==> src/rtl/ns_mode_controller.sv <==
// Mode sequencer for the fifth-order noise-shaping modulator: start-up clear/settle,
// HDR/HSNR gain-mode switching with hysteresis, safe gain updates and run-length overload recovery.
module ns_mode_controller #(
  parameter int LEVEL_W       = 23,
  parameter int GAIN_W        = 24,
  parameter int HYST_CNT      = 64,
  parameter int SETTLE_CYCLES = 16,
  parameter int RUN_LIMIT     = 32
) (
  input  logic                      CLK_3M,
  input  logic                      reset,
  input  logic                      start,
  input  logic signed [LEVEL_W-1:0] data_i,
  input  logic                      ns_bit,
  input  logic        [LEVEL_W-2:0] cfg_thresh_hi,
  input  logic        [LEVEL_W-2:0] cfg_thresh_lo,
  input  logic signed [GAIN_W-1:0]  cfg_gain_pos,
  input  logic signed [GAIN_W-1:0]  cfg_gain_neg,
  input  logic                      cfg_load,
  output logic                      ns_enable,
  output logic                      ns_alpha,
  output logic signed [GAIN_W-1:0]  ns_gain_pos,
  output logic signed [GAIN_W-1:0]  ns_gain_neg,
  output logic                      ns_clear,
  output logic                      overload_flag,
  output logic        [2:0]         state_o
);

  typedef enum logic [2:0] {
    IDLE     = 3'd0,
    CLEAR    = 3'd1,
    SETTLE   = 3'd2,
    RUN_HDR  = 3'd3,
    RUN_HSNR = 3'd4,
    RECOVER  = 3'd5
  } state_t;

  localparam int SET_W = $clog2(SETTLE_CYCLES + 1);
  localparam int LOW_W = $clog2(HYST_CNT + 1);
  localparam int RUN_W = $clog2(RUN_LIMIT + 1);
  localparam logic [SET_W-1:0] SETTLE_LAST = SET_W'(SETTLE_CYCLES - 1);
  localparam logic [LOW_W-1:0] LOW_LAST    = LOW_W'(HYST_CNT - 1);
  localparam logic [RUN_W-1:0] RUN_MAX     = RUN_W'(RUN_LIMIT);
  localparam logic [RUN_W-1:0] RUN_ONE     = RUN_W'(1);

  state_t             state, state_nxt;
  logic               alpha_nxt, enable_nxt, clear_nxt, flag_nxt;
  logic [SET_W-1:0]   settle_cnt, settle_nxt;
  logic [LOW_W-1:0]   low_cnt, low_nxt;
  logic [RUN_W-1:0]   run_cnt, run_nxt, run_inc;
  logic               prev_bit, unstable;
  logic signed [GAIN_W-1:0] pend_pos, pend_neg;
  logic               pend_valid, hold_gains, copy_en;
  logic [LEVEL_W-1:0] abs_full;
  logic [LEVEL_W-2:0] mag;

  // The most negative sample has no positive twin; it is clamped to full scale.
  assign abs_full = data_i[LEVEL_W-1] ? -data_i : data_i;
  assign mag      = abs_full[LEVEL_W-1] ? '1 : abs_full[LEVEL_W-2:0];

  assign run_inc  = (run_cnt != '0 && ns_bit == prev_bit)
                    ? ((run_cnt == RUN_MAX) ? run_cnt : run_cnt + 1'b1)
                    : RUN_ONE;
  assign unstable = (run_inc == RUN_MAX);

  // NOTE: every signal written here gets a default first, so no path can infer a latch.
  always_comb begin
    state_nxt  = state;
    alpha_nxt  = ns_alpha;
    flag_nxt   = overload_flag;
    settle_nxt = settle_cnt;
    low_nxt    = low_cnt;
    run_nxt    = run_cnt;
    if (!start) begin
      state_nxt  = IDLE;
      alpha_nxt  = 1'b0;
      flag_nxt   = 1'b0;
      settle_nxt = '0;
      low_nxt    = '0;
      run_nxt    = '0;
    end else begin
      unique case (state)
        IDLE: state_nxt = CLEAR;
        CLEAR: begin
          state_nxt  = SETTLE;
          alpha_nxt  = 1'b0;
          settle_nxt = '0;
        end
        SETTLE: begin
          if (settle_cnt >= SETTLE_LAST) begin
            state_nxt  = ns_alpha ? RUN_HSNR : RUN_HDR;
            settle_nxt = '0;
            low_nxt    = '0;
            run_nxt    = '0;
          end else begin
            settle_nxt = settle_cnt + 1'b1;
          end
        end
        RUN_HDR: begin
          run_nxt = run_inc;
          if (unstable) begin
            state_nxt = RECOVER;
            alpha_nxt = 1'b0;
            flag_nxt  = 1'b1;
            low_nxt   = '0;
            run_nxt   = '0;
          end else if (mag < cfg_thresh_lo) begin
            if (low_cnt >= LOW_LAST) begin
              state_nxt  = SETTLE;
              alpha_nxt  = 1'b1;
              settle_nxt = '0;
              low_nxt    = '0;
              run_nxt    = '0;
            end else begin
              low_nxt = low_cnt + 1'b1;
            end
          end else begin
            low_nxt = '0;
          end
        end
        RUN_HSNR: begin
          run_nxt = run_inc;
          if (unstable) begin
            state_nxt = RECOVER;
            alpha_nxt = 1'b0;
            flag_nxt  = 1'b1;
            low_nxt   = '0;
            run_nxt   = '0;
          end else if (mag >= cfg_thresh_hi) begin
            state_nxt  = SETTLE;
            alpha_nxt  = 1'b0;
            settle_nxt = '0;
            low_nxt    = '0;
            run_nxt    = '0;
          end
        end
        RECOVER: begin
          state_nxt = CLEAR;
          alpha_nxt = 1'b0;
        end
        default: begin
          state_nxt = IDLE;
          alpha_nxt = 1'b0;
        end
      endcase
    end
    enable_nxt = (state_nxt == SETTLE) || (state_nxt == RUN_HDR) || (state_nxt == RUN_HSNR);
    clear_nxt  = (state_nxt == CLEAR);
  end

  // Gains may only change while the HSNR loop is not using them; a coincident load bypasses pending.
  assign hold_gains = (state == RUN_HSNR && state_nxt == RUN_HSNR) || (state == SETTLE && ns_alpha);
  assign copy_en    = !hold_gains && (pend_valid || cfg_load);

  // NOTE: state is updated with non-blocking assignments so all registers see pre-edge values.
  always_ff @(posedge CLK_3M) begin
    if (reset) begin
      state         <= IDLE;
      ns_enable     <= 1'b0;
      ns_alpha      <= 1'b0;
      ns_clear      <= 1'b0;
      overload_flag <= 1'b0;
      ns_gain_pos   <= '0;
      ns_gain_neg   <= '0;
      settle_cnt    <= '0;
      low_cnt       <= '0;
      run_cnt       <= '0;
      prev_bit      <= 1'b0;
      pend_pos      <= '0;
      pend_neg      <= '0;
      pend_valid    <= 1'b0;
    end else begin
      state         <= state_nxt;
      ns_enable     <= enable_nxt;
      ns_alpha      <= alpha_nxt;
      ns_clear      <= clear_nxt;
      overload_flag <= flag_nxt;
      settle_cnt    <= settle_nxt;
      low_cnt       <= low_nxt;
      run_cnt       <= run_nxt;
      prev_bit      <= ns_bit;
      if (cfg_load) begin
        pend_pos <= cfg_gain_pos;
        pend_neg <= cfg_gain_neg;
      end
      if (copy_en) begin
        ns_gain_pos <= cfg_load ? cfg_gain_pos : pend_pos;
        ns_gain_neg <= cfg_load ? cfg_gain_neg : pend_neg;
      end
      if (cfg_load)     pend_valid <= !copy_en;
      else if (copy_en) pend_valid <= 1'b0;
    end
  end

  assign state_o = state;

endmodule

==> config.mk <==
export PLATFORM = ihp-sg13g2
export DESIGN_NAME = ns_mode_controller
export DESIGN_NICKNAME = d
export VERILOG_FILES = /design/src/rtl/ns_mode_controller.sv
export SDC_FILE = /design/constraint.sdc
export NUM_CORES = 1
export LEC_CHECK = 0
export BUFFER_PORTS_ARGS = -buffer_cell sg13g2_buf_2
export CAP_MARGIN = 10
export CORE_ASPECT_RATIO = 0.7
export CORE_MARGIN = 17
export CORE_UTILIZATION = 60
export CTS_BUF_LIST = sg13g2_buf_16
export DETAILED_ROUTE_END_ITERATION = 16
export PLACE_DENSITY_LB_ADDON = 0.15
export SYNTH_ARGS = -nofsm -noshare
export SYNTH_HDL_FRONTEND = slang
export SYNTH_SLANG_ARGS = --single-unit
==> constraint.sdc <==
create_clock -name CLK_3M -period 6.6 [get_ports CLK_3M]
set_input_delay 0.66 -clock CLK_3M [delete_from_list [all_inputs] [get_ports CLK_3M]]
set_output_delay 0.66 -clock CLK_3M [all_outputs]
set_load 0.02 [all_outputs]
Word-level counts from Yosys, hierarchy flattened. Index checks and enable logic that the tools add are counted.

Bits of input ports: 120. Register bits after elaboration: 123. Output and inout port bits: 55. Logic and storage cells: 113.

Reduce and logical (&&, ||, !) cells: 24. $add $sub $neg: 4. Bitwise logic cells: 2. Mux-type cells: 44. $lt $le $gt $ge: 4. Equal/unequal tests: 21.

Operators by type and width (count): $mux W24 (2); $mux W6 (8); $mux W7 (6); $mux W5 (6); $mux W3 (8); $mux W23 (1); $neg A23 Y23 (1); $ge A22 B22 Y1 (1); $lt A22 B22 Y1 (1); $mux W22 (1); $pmux W7 S3 (1); $pmux W5 S4 (1); $pmux W6 S3 (1); $pmux W3 S5 (1); $eq A3 B2 Y1 const B (4); $eq A6 B6 Y1 const B (2); $ne A2 B2 Y1 const B (6); $eq A3 B3 Y1 const B (3); $ne A3 B3 Y1 const B (3); $reduce_or A2 Y1 (4); $add A7 B1 Y7 const B (1); $ge A7 B6 Y1 const B (1); $mux W1 (7); $add A6 B1 Y6 const B (1); 18 further kinds (28).

Longest topological paths before layout. Gate-level depths: netlist (run 1).

Depth after elaboration: 15. Mapped depth: 18. Depth with buffers taken out: 11.

Least setup slack after synthesis (run 1). No wires, ideal clock.

Kind: in2reg. Start: in data_i[1]. End: reg ns_gain_neg[11]. Library setup time: 0.122 ns. Stages: 16. Arrival time: 2.836 ns. Slack: 3.642 ns. Data required time: 6.478 ns. Buffers on the path: 5. Cells stage by stage: buf_16 nor4_2 nand4_1 a221oi_1 buf_4 mux2_2 nand4_1 and3_1 or3_1 nand4_1 nand4_1 a221oi_1 buf_4 buf_16 buf_16 mux2_1.

Longest elaborated chain between the ends: 13. Elaborated cells on any way between the ends: 16. Classes of those cells: add/sub (1); order compare (2); eq/ne (1); mux (8); reduce/logical (4).

Ends and longest elaborated chain: from (decl) (line 13) `input logic signed [LEVEL_W-1:0] data_i,`; $neg A23 Y23 (line 58) `assign abs_full = data_i[LEVEL_W-1] ? -data_i : data_i;`; $mux W23 * (line 58); $mux W22 * (line 59) `assign mag = abs_full[LEVEL_W-1] ? '1 : abs_full[LEVEL_W-2:0];`; $lt A22 B22 Y1 / $ge A22 B22 Y1 (equally long branches) (line 107, 129); $mux W3, on equally long branches (line 107, 129); $mux W3, on equally long branches (line 101, 123); $pmux W3 S5 * (line 82) `unique case (state)`; $mux W3 * (line 74) `if (!start) begin`; $eq A3 B3 Y1 * (line 152) `assign hold_gains = (state == RUN_HSNR && state_nxt == RUN_HSNR) || (state == SETTLE && ns_alpha);`; $logic_and A1 B1 Y1 * (line 152); $logic_or A1 B1 Y1 * (line 152); $logic_not A1 Y1 * (line 153) `assign copy_en = !hold_gains && (pend_valid || cfg_load);`; $logic_and A1 B1 Y1 * (line 153); to (signal assigned) (line 188) `ns_gain_neg <= cfg_load ? cfg_gain_neg : pend_neg;`; to (decl) (line 23) `output logic signed [GAIN_W-1:0] ns_gain_neg,`.

Mark *: on every way between the ends. The rest lies on a longest branch, timed or not. A chain may end at the register's enable or synchronous reset.

Worst setup path after layout (run 1).
Start: in data_i[8]. End: reg ns_gain_pos[10].

Longest elaborated chain between the ends: 13. Elaborated cells on any way between the ends: 16. Classes of those cells: add/sub (1); order compare (2); eq/ne (1); mux (8); reduce/logical (4).

Ends and longest elaborated chain: $neg A23 Y23 (line 58); $mux W23 * (line 58); $mux W22 * (line 59); $lt A22 B22 Y1 / $ge A22 B22 Y1 (equally long branches) (line 107, 129); $mux W3, on equally long branches (line 107, 129); $mux W3, on equally long branches (line 101, 123); $pmux W3 S5 * (line 82); $mux W3 * (line 74); $eq A3 B3 Y1 * (line 152); $logic_and A1 B1 Y1 * (line 152); $logic_or A1 B1 Y1 * (line 152); $logic_not A1 Y1 * (line 153); $logic_and A1 B1 Y1 * (line 153); to (signal assigned) (line 187) `ns_gain_pos <= cfg_load ? cfg_gain_pos : pend_pos;`; to (decl) (line 22) `output logic signed [GAIN_W-1:0] ns_gain_pos,`.

Marks and branches as above.

==> metrics, run 1 <==
FF-to-FF End=ns_gain_pos[10]$_SDFFE_PP0P_; area of the multi-input gates=7750 um^2; post-synthesis register bit count=121; clock skew=0.00602 ns; initial core utilization=61.8%; first-pass GRT wire length=53.3 mm; fin. max-slew vios=0; Critical Path AT=4.16 ns; Post-Syn Instances=997; I/O Buffers=174; final worst slack=2.60 ns; gpl congestion=0.521; Post-CTS Setup Bufs=0; H-tree depth=5; hold worst-path end=pend_pos[1]$_SDFF_PP0_; Hold WC Path Type=flip-flop to flip-flop; hold buffers post-CTS=0; Worst setup SP type=input pin; maxcap violations=0; Max IR drop VDD=3050 uV; synthesis-to-layout area growth=27.7%; Clock transition at path regs=0.02 ns; worst reg-to-reg path cell count=14; post-CTS sizing=0; total gr overflow=0; vias in the first global route=8024; ANT cells=0; top_reg_cell synth=dfrbpq_1; run status=finished, violations left; total track usage=12.0%; Syn Area/Cell=15.0 um^2; die area=36900 um^2; Metal2 Use GR=29.8%; register-to-register setup slack=3.77 ns; CTS sink cnt=121; number of core rows=34; cell taking the most area after synthesis=dfrbpq_1; CTS Buf Count=49; FMAX=0.250 GHz; critical path class=input pin to flip-flop; drt drc=0; fraction of layout instances using a drive strength above 1=18.6%; reg2reg start=run_cnt[0]$_SDFFE_PP0P_; Via density=5.99; synth unique cells=41; top cells by count, synth=dfrbpq_1, a21oi_1, nand2_1, nor2b_1, o21ai_1; synth warn=1; CP max FO=8; Power Density=141 nW/um^2; Metal4 Usage GRT=0.0464%; failing checks=max-fanout violations; Clock Latency Late Sink=0.28 ns; register area share after synthesis=39.7%; Final Hold Viols=0; area of the mapped netlist=14900 um^2; Setup crit end kind=flip-flop; DR pass1 iterations=4; endpoints failing setup=0; IO Count=175; Clock Tree Buf Depth=3; busiest grt layer=Metal2; Hold Path Stages=2; # fillers=970; WL per Instance=25.5 um; Hold Crit Start=pend_pos[1]$_SDFF_PP0_; DP Wirelength=24.7 mm; register area=5930 um^2; initial antenna violation count=0; fin nets=1447; WP data required=6.76 ns; Tcrit/Tclk final=60.6%; Initial DRC Count=503; final setup TNS=0 ns; pre-CTS setup slack=2.40 ns; Metal3 usage=19.2%; CTS tree=done; Tap Count=0; Routed Antenna Nets=0; Worst-Margin Slew=0.584 ns; worst relative slew slack=76.7%; count leader, synth=dfrbpq_1; Die X-Extent=223 um; RSZ-0062 raised after global routing=false; share of the synthesized area in the top cell type=39.7%; dominant cells by area after synthesis=dfrbpq_1, a21oi_1, mux2_1, nand2_1, nor2b_1; Final min period=4.00 ns; total wire length=33.9 mm; largest net degree at the start of global routing=17; Pleak=0.472 uW; max-fanout violation count=1; Core ar.=24200 um^2; clock root buffer=buf_16; die height=166 um; Vias=7980
sequential cells by signal, indices dropped and copies added (netlist names):
register,cells
pend_neg,24
low_cnt,6
pend_pos,24
ns_gain_neg,24
overload_flag,1
settle_cnt,4
run_cnt,6
pend_valid,1
ns_alpha,1
state_o,3
ns_gain_pos,24
prev_bit,1
ns_enable,1
ns_clear,1
worst max path at each step:
stage	startpoint	to	slack [ns]	cells past startpoint
final	data_i[8]	ns_gain_pos[10]$_SDFFE_PP0P_	2.60	17
after global routing	data_i[9]	ns_gain_pos[10]$_SDFFE_PP0P_	2.31	17
after CTS	data_i[9]	ns_gain_pos[10]$_SDFFE_PP0P_	2.67	17
after detailed placement	data_i[9]	ns_gain_neg[4]$_SDFFE_PP0P_	2.40	17
after global placement	data_i[1]	ns_gain_pos[10]$_SDFFE_PP0P_	2.50	17
after floorplan	data_i[1]	ns_gain_neg[11]$_SDFFE_PP0P_	3.64	16
routing by layer:
| layer | routed length, um | vias up | share of wire, % |
|---|---|---|---|
| Metal5 | 39 | - | 0.11 |
| Metal4 | 1180 | 4 | 3.5 |
| Metal3 | 15000 | 251 | 44 |
| Metal2 | 17700 | 3634 | 52 |
| Metal1 | - | 4091 | - |
metrics by stage:
step                total power, uW  hold WS [ns]  area, um^2  instances  utilization (%)
global route                   2760         0.322       19100       1332             78.9
floorplan                      1200         0.274       15800       1117                -
finish                         2690         0.309       19100       1332             78.9
global placement               1260         0.296       16800       1276             69.5
CTS                            2690         0.305       19100       1332             78.9
detailed placement             1260         0.300       16800       1276             69.5
cell type report:
type,count,share of cell area [%]
multi-input cells,759,40.6
flip-flops and latches,121,31.1
clock buffers,49,11.7
repair buffers,245,11.0
tie cells,121,4.60
inverters,30,0.856
clock inverters,7,0.200
cell usage in the layout, fill, tap and decap left out, types with 13 or more instances in the layout:
cell type | Yosys | final
buf_2 | 5 | 174
xnor2_1 | 13 | 13
a221oi_1 | 22 | 22
a21oi_1 | 100 | 100
nor4_1 | 24 | 24
nand2b_1 | 63 | 63
inv_1 | 30 | 37
nand3_1 | 26 | 26
or2_1 | 16 | 16
buf_1 | 56 | 71
nor2_1 | 57 | 57
buf_16 | 5 | 49
nor3_1 | 33 | 33
mux2_1 | 45 | 45
tiehi | 1 | 121
nand4_1 | 13 | 13
and2_1 | 17 | 17
o21ai_1 | 64 | 64
a22oi_1 | 18 | 18
nor2b_1 | 71 | 71
nand2_1 | 95 | 95
dfrbpq_1 | 121 | 121
power by group:
group / switching, uW / internal [uW] / total [uW]
Combinational: 127 / 98.1 / 225
Sequential: 9.52 / 1030 / 1040
Clock: 350 / 1080 / 1430
critical path, cell delays in order:
cell,delay [ns]
buf_2,0.08
buf_1,0.14
nor3_2,0.16
nand4_1,0.27
a221oi_1,0.54
mux2_2,0.25
nand4_1,0.15
and3_1,0.12
or3_1,0.16
nand4_1,0.09
nand4_1,0.17
a221oi_1,0.15
buf_1,0.23
buf_1,0.22
buf_1,0.25
buf_1,0.27
mux2_2,0.24
cell families after synthesis:
family | share of synthesized area (%)
muxes | 6.67
xor gates and xnor gates | 2.33
and+or+nand+nor | 28.5
AOI/OAI and AO/OA | 14.3
DFF | 39.7
buffers and inverters | 8.37
other | 0.0486
Power figures use the tool's default switching activity.
==> inputs of run 2 (changes only) <==
- ABC_AREA: not set -> 1
- CORE_UTILIZATION: 60 -> 51
- clock period: 6.6 -> 3.35 ns (I/O delays scaled with it)
==> run 2 against run 1 <==
The flow still finishes with violations (max-fanout violations). Final cell count grew 0.90%. Sequential share of layout area grew 1.2 points. Critical path depth is 21 higher. Design area shrank 3.7%. Register-to-register slack got worse by 2.8 ns. Hold slack got worse by 0.078 ns. Power increased by 98%.
==> metrics, run 2 <==
run status=finished, violations left; failing checks=max-fanout violations; initial antenna violation count=0; Via density=5.26; top cells by count, synth=nand2_1, dfrbpq_1, nor2_1, nand2b_1, inv_1; synth unique cells=34; Metal2 Use GR=23.5%; Max IR drop VDD=7780 uV; WL per Instance=21.5 um; Clock Latency Late Sink=0.28 ns; Die X-Extent=227 um; FMAX=0.308 GHz; CP Buf/Inv Count=6; share of the synthesized area in the top cell type=44.5%; Initial DRC Count=289; Pleak=0.584 uW; die area=38500 um^2; # fillers=1213; Vias=7076; register-to-register setup slack=0.93 ns; slowest stage delay, CP=0.20 ns; Metal4 Usage GRT=0%; Clock Tree Buf Depth=3; CP most frequent cell=nand2_2; CP max FO=8; count leader, synth=nand2_1; critical path class=input pin to flip-flop; Post-DP Area=15700 um^2; H-tree depth=5; maxcap violations=0; post-synthesis register bit count=121; Worst-Margin Slew=0.325 ns; clock root buffer=buf_16; Worst setup SP type=input pin; fraction of layout instances using a drive strength above 1=23.4%; Tcrit/Tclk final=96.9%; Final Hold Viols=0; Power Density=291 nW/um^2; Tap Count=0; I/O Buffers=174; Metal3 usage=16.8%; first-pass GRT wire length=44.9 mm; max-fanout violation count=1; leading cell types in the layout, fill and taps excluded=buf_2, nand2_1, dfrbpq_1, tiehi, nor2_1; Hold WC Path Type=input pin to flip-flop; Syn Area/Cell=14.0 um^2; RSZ-0062 raised after global routing=true; synth warn=1; CTS tree=done; register area share after synthesis=44.5%; crit path max-delay cell type=nand4_1; worst relative slew slack=87.0%; total gr overflow=0; Post-Syn Instances=954; total track usage=9.90%; Core ar.=25500 um^2; endpoints failing setup=0; Clock transition at path regs=0.02 ns; Critical Path AT=3.41 ns; largest net degree at the start of global routing=17; post-route cell area=18400 um^2; dominant cells by area after synthesis=dfrbpq_1, nand2_1, nand2b_1, nor2_1, o21ai_1; area of the mapped netlist=13300 um^2; most common cell after layout, fill and taps aside=buf_2; ANT cells=0; cell taking the most area after synthesis=dfrbpq_1; IO Count=175; die height=169 um; vias in the first global route=7258; final setup TNS=0 ns; WP data required=3.51 ns; Setup crit end kind=flip-flop; busiest grt layer=Metal2; final worst slack=0.103 ns; drt drc=0; number of core rows=35; final hold slack=0.231 ns; fin. max-slew vios=0; pre-CTS setup slack=-0.131 ns; clock skew=0.0104 ns; CTS sink cnt=121; DR pass1 iterations=4; top_reg_cell synth=dfrbpq_1; initial core utilization=52.3%; DP Wirelength=22.7 mm; Routed Antenna Nets=0; total wire length=28.9 mm; Top Family by Delay on Critical Path=simple AND/OR/NAND/NOR gates; Total Power=5340 uW; CTS Buf Count=49; Final min period=3.25 ns; gpl congestion=0.516; synthesis-to-layout area growth=37.9%; fin nets=1459
run 2: changes by cell type after synthesis, sizes merged, moves of 23 or more:
| cell | before | now |
|---|---|---|
| a21oi | 100 | 34 |
| buf | 84 | 52 |
| inv | 30 | 78 |
| mux2 | 54 | 0 |
| nand2 | 95 | 167 |
| nand2b | 63 | 112 |
| nand4 | 13 | 54 |
| nor2 | 57 | 113 |
| nor3 | 37 | 14 |
run 2: logic make-up after synthesis:
family | synth area share [%]
buf+inv | 7.92
flops | 44.5
compound gates | 8.67
simple gates | 36.5
other cells | 0.0545
xor+xnor | 2.40
run 2: timing repair:
action / CTS / global route
hold buffers: 0 / 0
setup buffers: 0 / 18
endpoints found under the setup margin: 0 / 50
gates resized for setup: 0 / 58
run 2: routing by layer:
layer / vias to the layer above / share of wire, % / wire length (um)
Metal5: - / 0.010 / 3
Metal4: 2 / 2.1 / 622
Metal3: 124 / 45 / 13000
Metal2: 3120 / 53 / 15300
Metal1: 3830 / - / -
run 2: layout make-up:
class | count | area, um^2 | share of cell area [%]
clock buffers | 49 | 2220 | 12.1
clock inverters | 7 | 38.1 | 0.207
inverters | 78 | 428 | 2.33
multi-input cells | 702 | 6440 | 35.0
flip-flops and latches | 121 | 5930 | 32.3
tie cells | 121 | 878 | 4.78
repair buffers | 266 | 2440 | 13.3
run 2: where the power goes:
| part | switching [uW] | internal (uW) | total (uW) |
|---|---|---|---|
| sequential | 23.1 | 2050 | 2080 |
| combinational | 259 | 213 | 472 |
| clock | 671 | 2120 | 2790 |
run 2: path summary, 6_finish.rpt:
kind | depth (start not counted) | end | startpoint
worst max-delay path | 38 | ns_gain_neg[22]$_SDFFE_PP0P_ | data_i[0]
worst min-delay path | 2 | prev_bit$_SDFF_PP0_ | ns_bit
worst max register to register | 22 | ns_gain_neg[22]$_SDFFE_PP0P_ | run_cnt[0]$_SDFFE_PP0P_
worst min register to register | 2 | overload_flag$_SDFFE_PP0P_ | overload_flag$_SDFFE_PP0P_
run 2: through the flow:
stage                     utilization (%)  std cells
after floorplan                         -       1074
after global placement               61.8       1274
after detailed placement             61.8       1274
after CTS                            70.7       1330
after global routing                 72.2       1344
final                                72.2       1344
run 2: worst register-to-register path: cells and delay by family, from the launching register on:
kind | cells | stage delay (ns)
and+or+nand+nor | 12 | 1.30
AOI/OAI and AO/OA | 2 | 0.13
buffers and inverters | 8 | 0.68
DFF | 1 | 0.22
==> inputs of run 3 (changes only) <==
- CELL_PAD_IN_SITES_DETAIL_PLACEMENT: not set -> 0
- CELL_PAD_IN_SITES_GLOBAL_PLACEMENT: not set -> 1
- CORE_UTILIZATION: 51 -> 39
==> run 3 against run 2 <==
The run still ends with max-fanout violations unresolved. Power rose by 0.40%. Sequential power barely moved. Die area rose by 25%. Combinational power rose by 4%. Design area rose by 3.4%. Clock skew fell by 0.0068 ns. Critical path depth rose by 1. Clock power barely moved. Via count fell by 3.3%.
==> metrics, run 3 (same netlist as run 2, synthesis figures left out) <==
run status=finished, violations left; failing checks=max-fanout violations; Pleak=1.02 uW; pre-CTS setup slack=-0.122 ns; total wire length=29.5 mm; RSZ-0062 raised after global routing=true; Clock transition at path regs=0.02 ns; Core ar.=33300 um^2; Worst setup SP type=input pin; total gr overflow=0; synthesis-to-layout area growth=42.6%; Clock Latency Late Sink=0.28 ns; IO Count=175; most common cell after layout, fill and taps aside=buf_2; fin nets=1481; register-to-register setup slack=0.97 ns; Worst-Margin Slew=0.357 ns; CP Buf/Inv Count=9; Tap Count=0; endpoints failing setup=0; Total Power=5360 uW; FMAX=0.314 GHz; Critical Path AT=3.35 ns; # fillers=1925; max-fanout violation count=1; total track usage=8.03%; initial core utilization=40.0%; DR pass1 iterations=4; H-tree depth=5; Hold WC Path Type=input pin to flip-flop; leading cell types in the layout, fill and taps excluded=buf_2, nand2_1, dfrbpq_1, tiehi, nor2_1; clock skew=0.00363 ns; Max IR drop VDD=4280 uV; FF-to-FF End=ns_gain_neg[0]$_SDFFE_PP0P_; WP data required=3.51 ns; largest net degree at the start of global routing=17; clock root buffer=buf_16; vias in the first global route=7485; CP max FO=8; number of core rows=40; Finished Layout Cells=1366; CTS tree=done; worst reg-to-reg path cell count=18; area of the multi-input gates=6530 um^2; worst relative slew slack=85.8%; WP depth=39; Setup crit end kind=flip-flop; Tcrit/Tclk final=95.2%; critical path class=input pin to flip-flop; Final Core Density=57.0%; Final Hold Viols=0; fin. max-slew vios=0; Hold Crit Start=ns_bit; die area=48100 um^2; Post-DP Area=16100 um^2; initial antenna violation count=0; fraction of layout instances using a drive strength above 1=25.5%; reg2reg start=run_cnt[0]$_SDFFE_PP0P_; Final min period=3.19 ns; Top Family by Delay on Critical Path=simple AND/OR/NAND/NOR gates; WL per Instance=21.6 um; ANT cells=0; Vias=6842; Placed Instances=1295; drt drc=0; register area=5930 um^2; Routed Antenna Nets=0; worst setup path start=data_i[0]; crit path max-delay cell type=nand4_1; CP most frequent cell=nand2_2; Initial DRC Count=243; Clock Tree Buf Depth=3; post-route cell area=19000 um^2; Via density=5.01; first-pass GRT wire length=45.7 mm; Die X-Extent=255 um; slowest stage delay, CP=0.19 ns; maxcap violations=0; DP Wirelength=23.6 mm; gpl congestion=0.502; final worst slack=0.162 ns; crit path to=ns_gain_neg[0]$_SDFFE_PP0P_; Power Density=282 nW/um^2; I/O Buffers=174; die height=189 um; CTS Buf Count=49; CTS sink cnt=121
run 3: cell types whose count changed in the layout (fill, tap and decap cells not counted), moves of 8 or more:
cell,before,now
nor2b_2,1,11
nand2_2,35,45
nor2b_1,58,48
nand2_1,132,122
buf_8,6,14
buf_1,71,84
run 3: cell type report:
class	instances	share of cell area, %
Sequential cell	121	31.2
Clock buffer	49	11.7
Inverter	78	2.26
Clock inverter	7	0.201
Multi-Input combinational cell	702	34.4
Tie cell	121	4.62
Timing Repair Buffer	288	15.6
run 3: per-stage QoR:
step                      hold WS, ns  TNS [ns]
after floorplan                 0.279         0
after global placement          0.290  -0.00608
after detailed placement        0.296     -3.44
after CTS                       0.197         0
after global routing            0.198     -5.46
final                           0.223         0
run 3: what timing repair did:
action | CTS | global route
setup buffers | 0 | 17
hold buffers | 0 | 0
endpoints found under the setup margin | 0 | 64
gates resized for setup | 0 | 83
run 3: worst register-to-register path, delay by kind of cell (launching register included):
family | cells | stage delay, ns
AOI/OAI and AO/OA | 2 | 0.31
DFF | 1 | 0.19
and+or+nand+nor | 11 | 1.24
buffers and inverters | 5 | 0.52
run 3: worst min path at each step:
stage	endpoint	slack [ns]	cells after the start
6_report	prev_bit$_SDFF_PP0_	0.22	2
5_1_grt	prev_bit$_SDFF_PP0_	0.20	2
4_1_cts	prev_bit$_SDFF_PP0_	0.20	2
3_5_place_dp	overload_flag$_SDFFE_PP0P_	0.30	2
3_3_place_gp	overload_flag$_SDFFE_PP0P_	0.29	2
2_1_floorplan	settle_cnt[2]$_SDFFE_PP0P_	0.28	2
run 3: report_power, final:
part,internal (uW),total [uW],switching [uW]
combinational,228,490,262
sequential,2050,2080,21.9
clock,2120,2790,674
run 3: per-layer routing:
layer,vias to the layer above,share of wire (%),GRT usage [%],wire (um)
Metal5,-,0,0,0
Metal1,3870,-,-,-
Metal3,30,48,14.4,14100
Metal2,2942,51,18.0,15200
Metal4,0,0.68,0,200
